$ cat src/rtl/cover_toggle_collector.sv
// Coverage collector: latches the first hit of each cover point in a sticky bitmap
// and streams each newly covered point once, as a global index, over valid/ready.
module cover_toggle_collector #(
    parameter int          WIDTH       = 64,
    parameter logic [63:0] COVER_INDEX = 64'd0,
    parameter int          MODE        = 0,
    parameter int          CNT_W       = $clog2(WIDTH + 1)
) (
    input  logic             clock,
    input  logic             reset,
    input  logic             enable,
    input  logic             clear,
    input  logic [WIDTH-1:0] valid,
    output logic             out_valid,
    input  logic             out_ready,
    output logic [63:0]      out_index,
    output logic [CNT_W-1:0] covered_count,
    output logic             all_covered
);

    localparam int IDX_W = (WIDTH > 1) ? $clog2(WIDTH) : 1;

    localparam logic [0:0] IDLE = 1'b0;
    localparam logic [0:0] SEND = 1'b1;

    logic [0:0]       state;
    logic [WIDTH-1:0] prev;
    logic             prev_ok;
    logic [WIDTH-1:0] sticky;
    logic [WIDTH-1:0] pending;
    logic [WIDTH-1:0] raw;
    logic [WIDTH-1:0] new_hits;
    logic [WIDTH-1:0] low_onehot;
    logic [WIDTH-1:0] pending_next;
    logic [IDX_W-1:0] low_idx;
    logic [CNT_W-1:0] new_count;
    logic             fire;
    logic             load;

    // Toggle mode ignores the very first sample: it only sets the baseline.
    assign raw      = (MODE == 1) ? ((valid ^ prev) & {WIDTH{prev_ok}}) : valid;
    assign new_hits = raw & ~sticky & {WIDTH{enable & ~clear}};

    assign out_valid   = (state == SEND);
    assign fire        = out_valid & out_ready;
    assign load        = (|pending) & ~clear & ((state == IDLE) | fire);
    assign low_onehot  = pending & (~pending + WIDTH'(1));
    assign all_covered = (covered_count == CNT_W'(WIDTH));

    // NOTE: every variable written here gets a default first, so no latch is inferred.
    always_comb begin
        low_idx   = '0;
        new_count = '0;
        for (int i = WIDTH - 1; i >= 0; i--) begin
            if (pending[i]) low_idx = IDX_W'(i);
        end
        for (int i = 0; i < WIDTH; i++) begin
            if (new_hits[i]) new_count = new_count + CNT_W'(1);
        end
    end

    // The bit handed to the output is dropped before this cycle's new hits are merged.
    assign pending_next = clear ? '0
                        : ((pending & ~(load ? low_onehot : '0)) | new_hits);

    // NOTE: sequential state uses non-blocking assignments so every register sees pre-edge values.
    always_ff @(posedge clock or negedge reset) begin
        if (!reset) begin
            state         <= IDLE;
            prev          <= '0;
            prev_ok       <= 1'b0;
            sticky        <= '0;
            pending       <= '0;
            out_index     <= '0;
            covered_count <= '0;
        end else begin
            prev          <= valid;
            prev_ok       <= 1'b1;
            sticky        <= clear ? '0 : (sticky | new_hits);
            pending       <= pending_next;
            covered_count <= clear ? '0 : (covered_count + new_count);
            if (load) begin
                state     <= SEND;
                out_index <= COVER_INDEX + 64'(low_idx);
            end else if (fire) begin
                state <= IDLE;
            end
        end
    end

endmodule

$ cat config.mk
export PLATFORM = ihp-sg13g2
export DESIGN_NAME = cover_toggle_collector
export DESIGN_NICKNAME = d
export VERILOG_FILES = /design/src/rtl/cover_toggle_collector.sv
export SDC_FILE = /design/constraint.sdc
export NUM_CORES = 1
export LEC_CHECK = 0
export BUFFER_PORTS_ARGS = -buffer_cell sg13g2_buf_2
export CAP_MARGIN = 20
export CORE_MARGIN = 35
export CORE_UTILIZATION = 30
export CTS_BUF_LIST = sg13g2_buf_4 sg13g2_buf_8
export CTS_CLUSTER_SIZE = 8
export DETAILED_ROUTE_END_ITERATION = 6
export PLACE_DENSITY = 0.51
export SYNTH_ARGS = -nofsm -noshare
export SYNTH_HDL_FRONTEND = slang
export SYNTH_SLANG_ARGS = --single-unit
$ cat constraint.sdc
create_clock -name clock -period 6.1 [get_ports clock]
set_input_delay 0.61 -clock clock [delete_from_list [all_inputs] [get_ports clock]]
set_output_delay 0.61 -clock clock [all_outputs]
set_load 0.05 [all_outputs]
* Yosys cells after proc, flatten, opt, wreduce, memory -nomap -nowiden *
Cells that the tools add are included.
Widths: inputs -> output; s select.

cells by class
  eq/ne operators = 1
  reductions and logical operators = 2
  mux-type cells = 134
  bitwise gates (word level) = 16
  add/sub/neg operators = 65

operators with widths
  operator               number
  $mux 7                 64
  $add 7x1->7 const B    63
  $mux 6                 64
  $and 64x64->64         4
  $mux 64                3
  $not 64->64            3
  $or 64x64->64          2
  $add 64x1->64 const B  1
  $reduce_or 64->1       1
  $add 7x7->7            1
  $eq 7x7->1 const B     1
  $and 1x1->1            4
  $mux 1                 3
  $not 1->1              2
  $reduce_bool 2->1      1
  $or 1x1->1             1

storage, ports and cells
  output and inout port bits = 73
  bits in registers = 142
  word-level logic and storage cells = 223
  input bits = 69

* Logic depth before layout (Yosys ltp) *
Gate-level depths: netlist (run 1).

  word-level depth = 132
  depth in mapped cells = 46
  depth with buffers taken out = 30

* Worst setup path before layout (run 1) *
OpenSTA, ideal clock, no wires.

  path type = input to register
  start point = input port valid[1]
  end point = register covered_count[6]
  arrival time = 5.683 ns
  setup slack = 0.292 ns
  setup time = 0.125 ns
  stages = 39
  cells stage by stage = nor2b_2 > buf_4 > xnor2_1 > xor2_1 > xnor2_1 > buf_8 > xnor2_1 > buf_2 > xnor2_1 > xor2_1 > o21ai_1 > a221oi_1 > xor2_1 > xnor2_1 > buf_4 > xnor2_1 > mux2_1 > a221oi_1 > [3 not listed] > buf_1 > o21ai_1 > buf_1 > a221oi_1 > or2_1 > buf_2 > xor2_1 > mux2_1 > a21o_1 > a21oi_1 > or3_1 > buf_1 > nand3_1 > nor4_2 > a22oi_1 > a221oi_1 > or3_1 > a21oi_1

on the way
  longest elaborated chain between the ends = 129

RTL lines
  what                            RTL line  source
  start, declared                 13        input logic [WIDTH-1:0] valid,
  $and 64x64->64 * (2 in series)  42        assign new_hits = raw & ~sticky & {WIDTH{enable & ~clear}};
  $mux 7 *                        58        if (new_hits[i]) new_count = new_count + CNT_W'(1);
  $add 7x1->7                     58
  $mux 7 *                        58
  $add 7x1->7                     58
  $mux 7 *                        58
  $add 7x1->7                     58
  $mux 7 *                        58
  [112 not listed]                --
  $add 7x1->7                     58
  $mux 7 *                        58
  $add 7x1->7                     58
  $mux 7 *                        58
  $add 7x1->7                     58
  $mux 7 *                        58
  $add 7x7->7 *                   81        covered_count <= clear ? '0 : (covered_count + new_count);
  $mux 7 *                        81
  end signal, assigned            81
  end, declared                   17        output logic [CNT_W-1:0] covered_count,

Every way passes the cells marked *; elsewhere a longest branch is shown, timed or not.
A chain may end at the register's enable or synchronous reset.

* Worst setup path in the final report (run 1) *
  start point = input port valid[0]
  end point = register covered_count[5]

on the way
  longest elaborated chain between the ends = 131

RTL lines
  what                            RTL line
  $and 64x64->64 * (2 in series)  42
  $mux 1 *                        58
  $add 7x1->7                     58
  $mux 7 *                        58
  $add 7x1->7                     58
  $mux 7 *                        58
  $add 7x1->7                     58
  $mux 7 *                        58
  [114 not listed]                --
  $add 7x1->7                     58
  $mux 7 *                        58
  $add 7x1->7                     58
  $mux 7 *                        58
  $add 7x1->7                     58
  $mux 7 *                        58
  $add 7x7->7 *                   81
  $mux 7 *                        81

Marks and branches as above.

==> results of run 1 <==
==> worst max-delay path by stage <==
stage                         from  cells after the start                          to  slack, ps
final                     valid[0]                     40  covered_count[5]$_DFF_PN0_        330
after global routing      valid[0]                     40  covered_count[5]$_DFF_PN0_        -40
after CTS                 valid[0]                     36  covered_count[5]$_DFF_PN0_          3
after detailed placement  valid[0]                     36  covered_count[5]$_DFF_PN0_       -340
after global placement    valid[0]                     36  covered_count[5]$_DFF_PN0_       -160
after floorplan           valid[1]                     39  covered_count[6]$_DFF_PN0_        290
==> critical path: cells and delay by family <==
family | cells | cell delay, ps
XOR/XNOR | 17 | 2610
buffers and inverters | 10 | 1010
AO/OA/AOI/OAI | 7 | 820
AND/OR/NAND/NOR | 4 | 580
multiplexers | 2 | 340
==> per-stage QoR <==
stage | cells | cell area [µm²] | setup TNS, ps
2_1_floorplan | 2198 | 26700 | 0
3_3_place_gp | 2305 | 27600 | -307
3_5_place_dp | 2305 | 27600 | -825
4_1_cts | 2368 | 28800 | 0
5_1_grt | 2400 | 29200 | -71.3
6_report | 2400 | 29200 | 0
==> state kept, by name (all words and copies together) (netlist names) <==
signal         count
out_index          6
out_valid          1
pending           64
covered_count      7
sticky            64
==> layer usage <==
metal	GRT usage [%]	routed length, µm	part of all wire [%]
Metal3	10.3	29300	45
Metal5	0	0	0
Metal4	0.00941	1530	2.4
Metal2	14.5	33700	52
==> cell families after synthesis <==
logic type / Yosys count / synth area share (%)
and+or+nand+nor: 931 / 32.2
AOI/OAI and AO/OA: 453 / 17.1
buffers and inverters: 391 / 11.3
xor gates and xnor gates: 177 / 9.78
DFF: 142 / 26.5
muxes: 46 / 3.18
other: 1 / 0.0276
==> cell usage after synthesis <==
| library cell | count |
|---|---|
| buf_2 | 49 |
| a221oi_1 | 35 |
| nor2b_1 | 48 |
| a21o_2 | 1 |
| buf_8 | 4 |
| o21ai_1 | 131 |
| inv_1 | 74 |
| and3_1 | 18 |
| xnor2_1 | 135 |
| and4_1 | 10 |
| nand2_1 | 150 |
| nand3b_1 | 43 |
| a21o_1 | 33 |
| a22oi_1 | 29 |
| nor2b_2 | 3 |
| and2_1 | 37 |
| or2_1 | 27 |
| or4_1 | 16 |
| xor2_1 | 42 |
| tielo | 1 |
| nor4_1 | 74 |
| nor3_2 | 1 |
| buf_4 | 14 |
| nor3_1 | 100 |
| nor2_1 | 220 |
| or3_1 | 21 |
| mux2_1 | 46 |
| dfrbpq_1 | 142 |
| nand3_1 | 74 |
| buf_1 | 250 |
| nand2b_1 | 51 |
| a21oi_2 | 2 |
| nand4_1 | 35 |
| nor4_2 | 3 |
| a21oi_1 | 222 |
==> layout make-up <==
type,count,area (µm²),area share [%]
tie cells,58,421,1.44
inverters,74,403,1.38
multi-input cells,1607,16400,56.4
repair buffers,456,3710,12.7
clock buffers,49,1160,3.96
clock inverters,14,76.2,0.261
flip-flops and latches,142,6960,23.9
==> report_power, final <==
group          internal (µW)  switching [µW]  total, µW
sequential              1380            38.8       1420
combinational           1660            1980       3640
clock                    594             334        932
==> what timing repair did <==
action,CTS,global route
gates resized for setup,0,24
setup buffers,0,32
setup endpoints to repair,0,4
==> impl_results.md, run 1 <==
- Outcome: finished with violations
- Failing checks: fanout limit
- Iter 0 DRT Violations: 698
- WP data required: 6290 ps
- Antenna violations before repair: 0
- Num rows: 77
- Commonest non-fill, non-tap cell in the layout: buf_1
- First-pass GRT wire length: 97800 µm
- Hold Path End: sticky[63]$_DFF_PN0_
- Post-synth top area cell: dfrbpq_1
- Worst path slowest cell: nor4_1
- Final count of negative-setup-slack endpoints: 0
- Placer Congestion: 0.504
- Global Route Usage Sum: 6.12%
- Slew Limit Fails: 0
- I/O pin cnt: 142
- Hold Path Cell Cnt: 2
- Fin Clk Skew: 13.6 ps
- Final Hold Fails: 0
- Seq cells post-synth: 142
- Worst slack, placed: -339 ps
- Core ar.: 86100 µm²
- Clock sink total: 142
- Pins over their fanout limit: 1
- Hold Startpoint: sticky[63]$_DFF_PN0_
- Final nets: 2457
- Commonest non-fill, non-tap cells in the layout: buf_1, nor2_1, a21oi_1
- Chip height: 366 µm
- Fmax: 0.173 GHz
- Worst path max stage delay: 250 ps
- Port Buffers: 83
- Tap cells: 0
- Post-layout util: 33.9%
- Post-Syn Instances: 2141
- Hpwl dp: 53800 µm
- Worst r2r dst: covered_count[5]$_DFF_PN0_
- Worst VDD drop: 8.10 mV
- Worst-skew pair later-pin latency: 320 ps
- Grt ovf: 0
- Crit end category: flip-flop
- Worst Reg-to-Reg Cells: 39
- Syn avg cell area: 12.3 µm²
- Die Wd: 366 µm
- Netlist cell types: 35
- # diodes: 0
- Final Hold Slack: 278 ps
- Flop2flop setup slack: 530 ps
- Leak: 3.66 µW
- CP Class: in -> reg
- Drc violations: 0
- Top cell type's share of synthesized area: 26.5%
- Post-route minimum period: 5770 ps
- Yosys warns: 1
- CP most frequent cell: xnor2_1
- Post-CTS Hold Fix Bufs: 0
- Number of global-route vias before repair: 14800
- Post-Route WL: 64500 µm
- Slew @ Worst Pin: 672 ps
- HP Class: reg -> reg
- Wire length per cell: 26.9 µm
- Synth area leaders: dfrbpq_1, a21oi_1, xnor2_1
- Area growth syn-to-layout: 10.9%
- First-pass DRT Iterations: 5
- Clock slew seen by the registers of the worst setup and hold paths: 30 ps
- H-tree depth: 5
- Tot Pwr: 5990 µW
- Worst-case clock buffer depth: 3
- Rel. slew slack: 73.2%
- Via/cell ratio: 6.24
- Clock Tree Root: buf_8
- Initial Util: 30.5%
- Total CTS buffers: 49
- Die area: 134000 µm²
- Crit-path max FO: 7
- Synth Cell Area: 26300 µm²
- Nature of the critical path startpoint: primary input
- Worst flop-to-flop path startpoint: sticky[0]$_DFF_PN0_
- Post-synthesis sequential area ratio: 26.5%
- Via Count: 15000
- CTS tree: done
- Pwr per Cell Area: 206 nW/µm²
- Final period utilization: 94.6%
- DRT antenna net count: 0
- Final critical-path setup slack: 330 ps
- Share of cells above drive strength 1: 9.25%
- Fill count: 5822
- Max Cap Viol: 0
- CP Data Arrival Time: 5960 ps
- Largest net degree at the start of global routing: 17
Note: power is estimated with default switching activity, not from simulation.
==> run 2: changes to the inputs <==
--- a/config.mk
+++ b/config.mk
@@ -13,6 +13,7 @@
 export CTS_CLUSTER_SIZE = 8
 export DETAILED_ROUTE_END_ITERATION = 6
 export PLACE_DENSITY = 0.51
+export RECOVER_POWER = 25
 export SYNTH_ARGS = -nofsm -noshare
 export SYNTH_HDL_FRONTEND = slang
 export SYNTH_SLANG_ARGS = --single-unit
==> impl_results.md, run 2 (synthesized netlist as in run 1, its figures left out) <==
- # diodes: 0
- Largest registers: pending x64, sticky x64, covered_count x7
- Tap cells: 0
- Share of cells above drive strength 1: 9.17%
- Critical Path Start: valid[0]
- Commonest non-fill, non-tap cells in the layout: buf_1, nor2_1, a21oi_1
- Largest net degree at the start of global routing: 17
- CP Class: in -> reg
- Post-Route WL: 64500 µm
- Iter 0 DRT Violations: 683
- CP Data Arrival Time: 5970 ps
- Via Count: 15000
- Chip height: 366 µm
- Worst Reg-to-Reg Cells: 39
- Worst-case clock buffer depth: 3
- Die Wd: 366 µm
- Dpl cell area: 27600 µm²
- I/O pin cnt: 142
- Global Route Usage Sum: 6.12%
- Area of the multi-input gates: 16400 µm²
- Port Buffers: 83
- Final period utilization: 94.7%
- Fmax: 0.173 GHz
- CP most frequent cell: xnor2_1
- Flop2flop setup slack: 520 ps
- Post-layout util: 33.9%
- Total CTS buffers: 49
- Final critical-path setup slack: 321 ps
- Pwr per Cell Area: 206 nW/µm²
- Num rows: 77
- Post-CTS Hold Fix Bufs: 0
- Wire length per cell: 26.9 µm
- Grt ovf: 0
- Worst path max stage delay: 250 ps
- Commonest non-fill, non-tap cell in the layout: buf_1
- Number of global-route vias before repair: 14800
- Die area: 134000 µm²
- Worst r2r dst: covered_count[5]$_DFF_PN0_
- CTS tree: done
- Drc violations: 0
- Failing checks: fanout limit
- Nature of the critical path startpoint: primary input
- Clock slew seen by the registers of the worst setup and hold paths: 30 ps
- Finished Cell Area: 29100 µm²
- Fill count: 5823
- Hpwl dp: 53800 µm
- Worst Setup EP: covered_count[5]$_DFF_PN0_
- Slew Limit Fails: 0
- Rel. slew slack: 73.2%
- Final count of negative-setup-slack endpoints: 0
- Worst VDD drop: 8.10 mV
- Slew @ Worst Pin: 672 ps
- WP data required: 6290 ps
- Worst slack, placed: -339 ps
- H-tree depth: 5
- Clock sink total: 142
- Worst-skew pair later-pin latency: 320 ps
- Post-route minimum period: 5780 ps
- Clock Tree Root: buf_8
- HP Class: reg -> reg
- Final Hold Slack: 278 ps
- First-pass DRT Iterations: 4
- Placer Congestion: 0.504
- Outcome: finished with violations
- DRT antenna net count: 0
- Worst flop-to-flop path startpoint: sticky[0]$_DFF_PN0_
- Crit-path max FO: 7
- Post-route insts no fill: 2400
- Core ar.: 86100 µm²
- Via/cell ratio: 6.25
- Fin Clk Skew: 13.9 ps
- Max Cap Viol: 0
- Area growth syn-to-layout: 10.9%
- First-pass GRT wire length: 97800 µm
- Leak: 3.66 µW
- Final Hold Fails: 0
- Final nets: 2457
- Crit end category: flip-flop
- Antenna violations before repair: 0
- Placed Cells: 2305
- Pins over their fanout limit: 1
- Sequential cell area: 6960 µm²
- Worst path slowest cell: nor4_1
- Initial Util: 30.5%
-- run 2: changes by cell type in the layout (fill, tap and decap cells not counted) --
| cell | delta |
|---|---|
| buf_1 | +2 |
| buf_2 | -2 |
-- run 2: timing repair --
| item | in CTS | in global routing |
|---|---|---|
| gates resized for setup | 0 | 24 |
| setup endpoints to repair | 0 | 4 |
| setup buffers | 0 | 32 |
-- run 2: critical path: cells and delay by family --
| family | cells | cell delay (ps) |
|---|---|---|
| mux | 2 | 340 |
| xor+xnor | 17 | 2610 |
| buf+inv | 10 | 1010 |
| simple gates | 4 | 580 |
| compound gates | 7 | 820 |
-- run 2: per-stage QoR --
| step | setup TNS (ps) | total power, µW |
|---|---|---|
| CTS | 0 | 5870 |
| floorplan | 0 | 4060 |
| finish | 0 | 6000 |
| global placement | -307 | 4850 |
| global route | -71.3 | 6410 |
| detailed placement | -825 | 4920 |
-- run 2: where the power goes --
| part | total, µW | internal (µW) | switching [µW] |
|---|---|---|---|
| Clock | 932 | 594 | 334 |
| Combinational | 3640 | 1660 | 1980 |
| Sequential | 1420 | 1380 | 38.8 |
| Total | 6000 | 3640 | 2350 |
-- run 2: worst min path at each step --
stage	start	end	slack (ps)	cells after the start
final	sticky[63]$_DFF_PN0_	sticky[63]$_DFF_PN0_	280	2
after floorplan	sticky[19]$_DFF_PN0_	sticky[19]$_DFF_PN0_	260	2
after CTS	sticky[32]$_DFF_PN0_	sticky[32]$_DFF_PN0_	280	2
after detailed placement	sticky[32]$_DFF_PN0_	sticky[32]$_DFF_PN0_	270	2
after global routing	sticky[21]$_DFF_PN0_	sticky[21]$_DFF_PN0_	290	2
after global placement	sticky[12]$_DFF_PN0_	sticky[12]$_DFF_PN0_	270	2
-- run 2: cell type report --
class | count | share of cell area (%)
Sequential cell | 142 | 23.9
Multi-Input combinational cell | 1607 | 56.4
Clock buffer | 49 | 3.97
Tie cell | 58 | 1.44
Timing Repair Buffer | 456 | 12.7
Clock inverter | 14 | 0.261
Inverter | 74 | 1.38
-- run 2: per-layer routing --
layer   up-vias  wire [µm]  global-route usage (%)
Metal5        -          0                       0
Metal3      290      29200                    10.3
Metal1     7801          -                       -
Metal2     6897      33700                    14.5
Metal4        0       1550                 0.00941
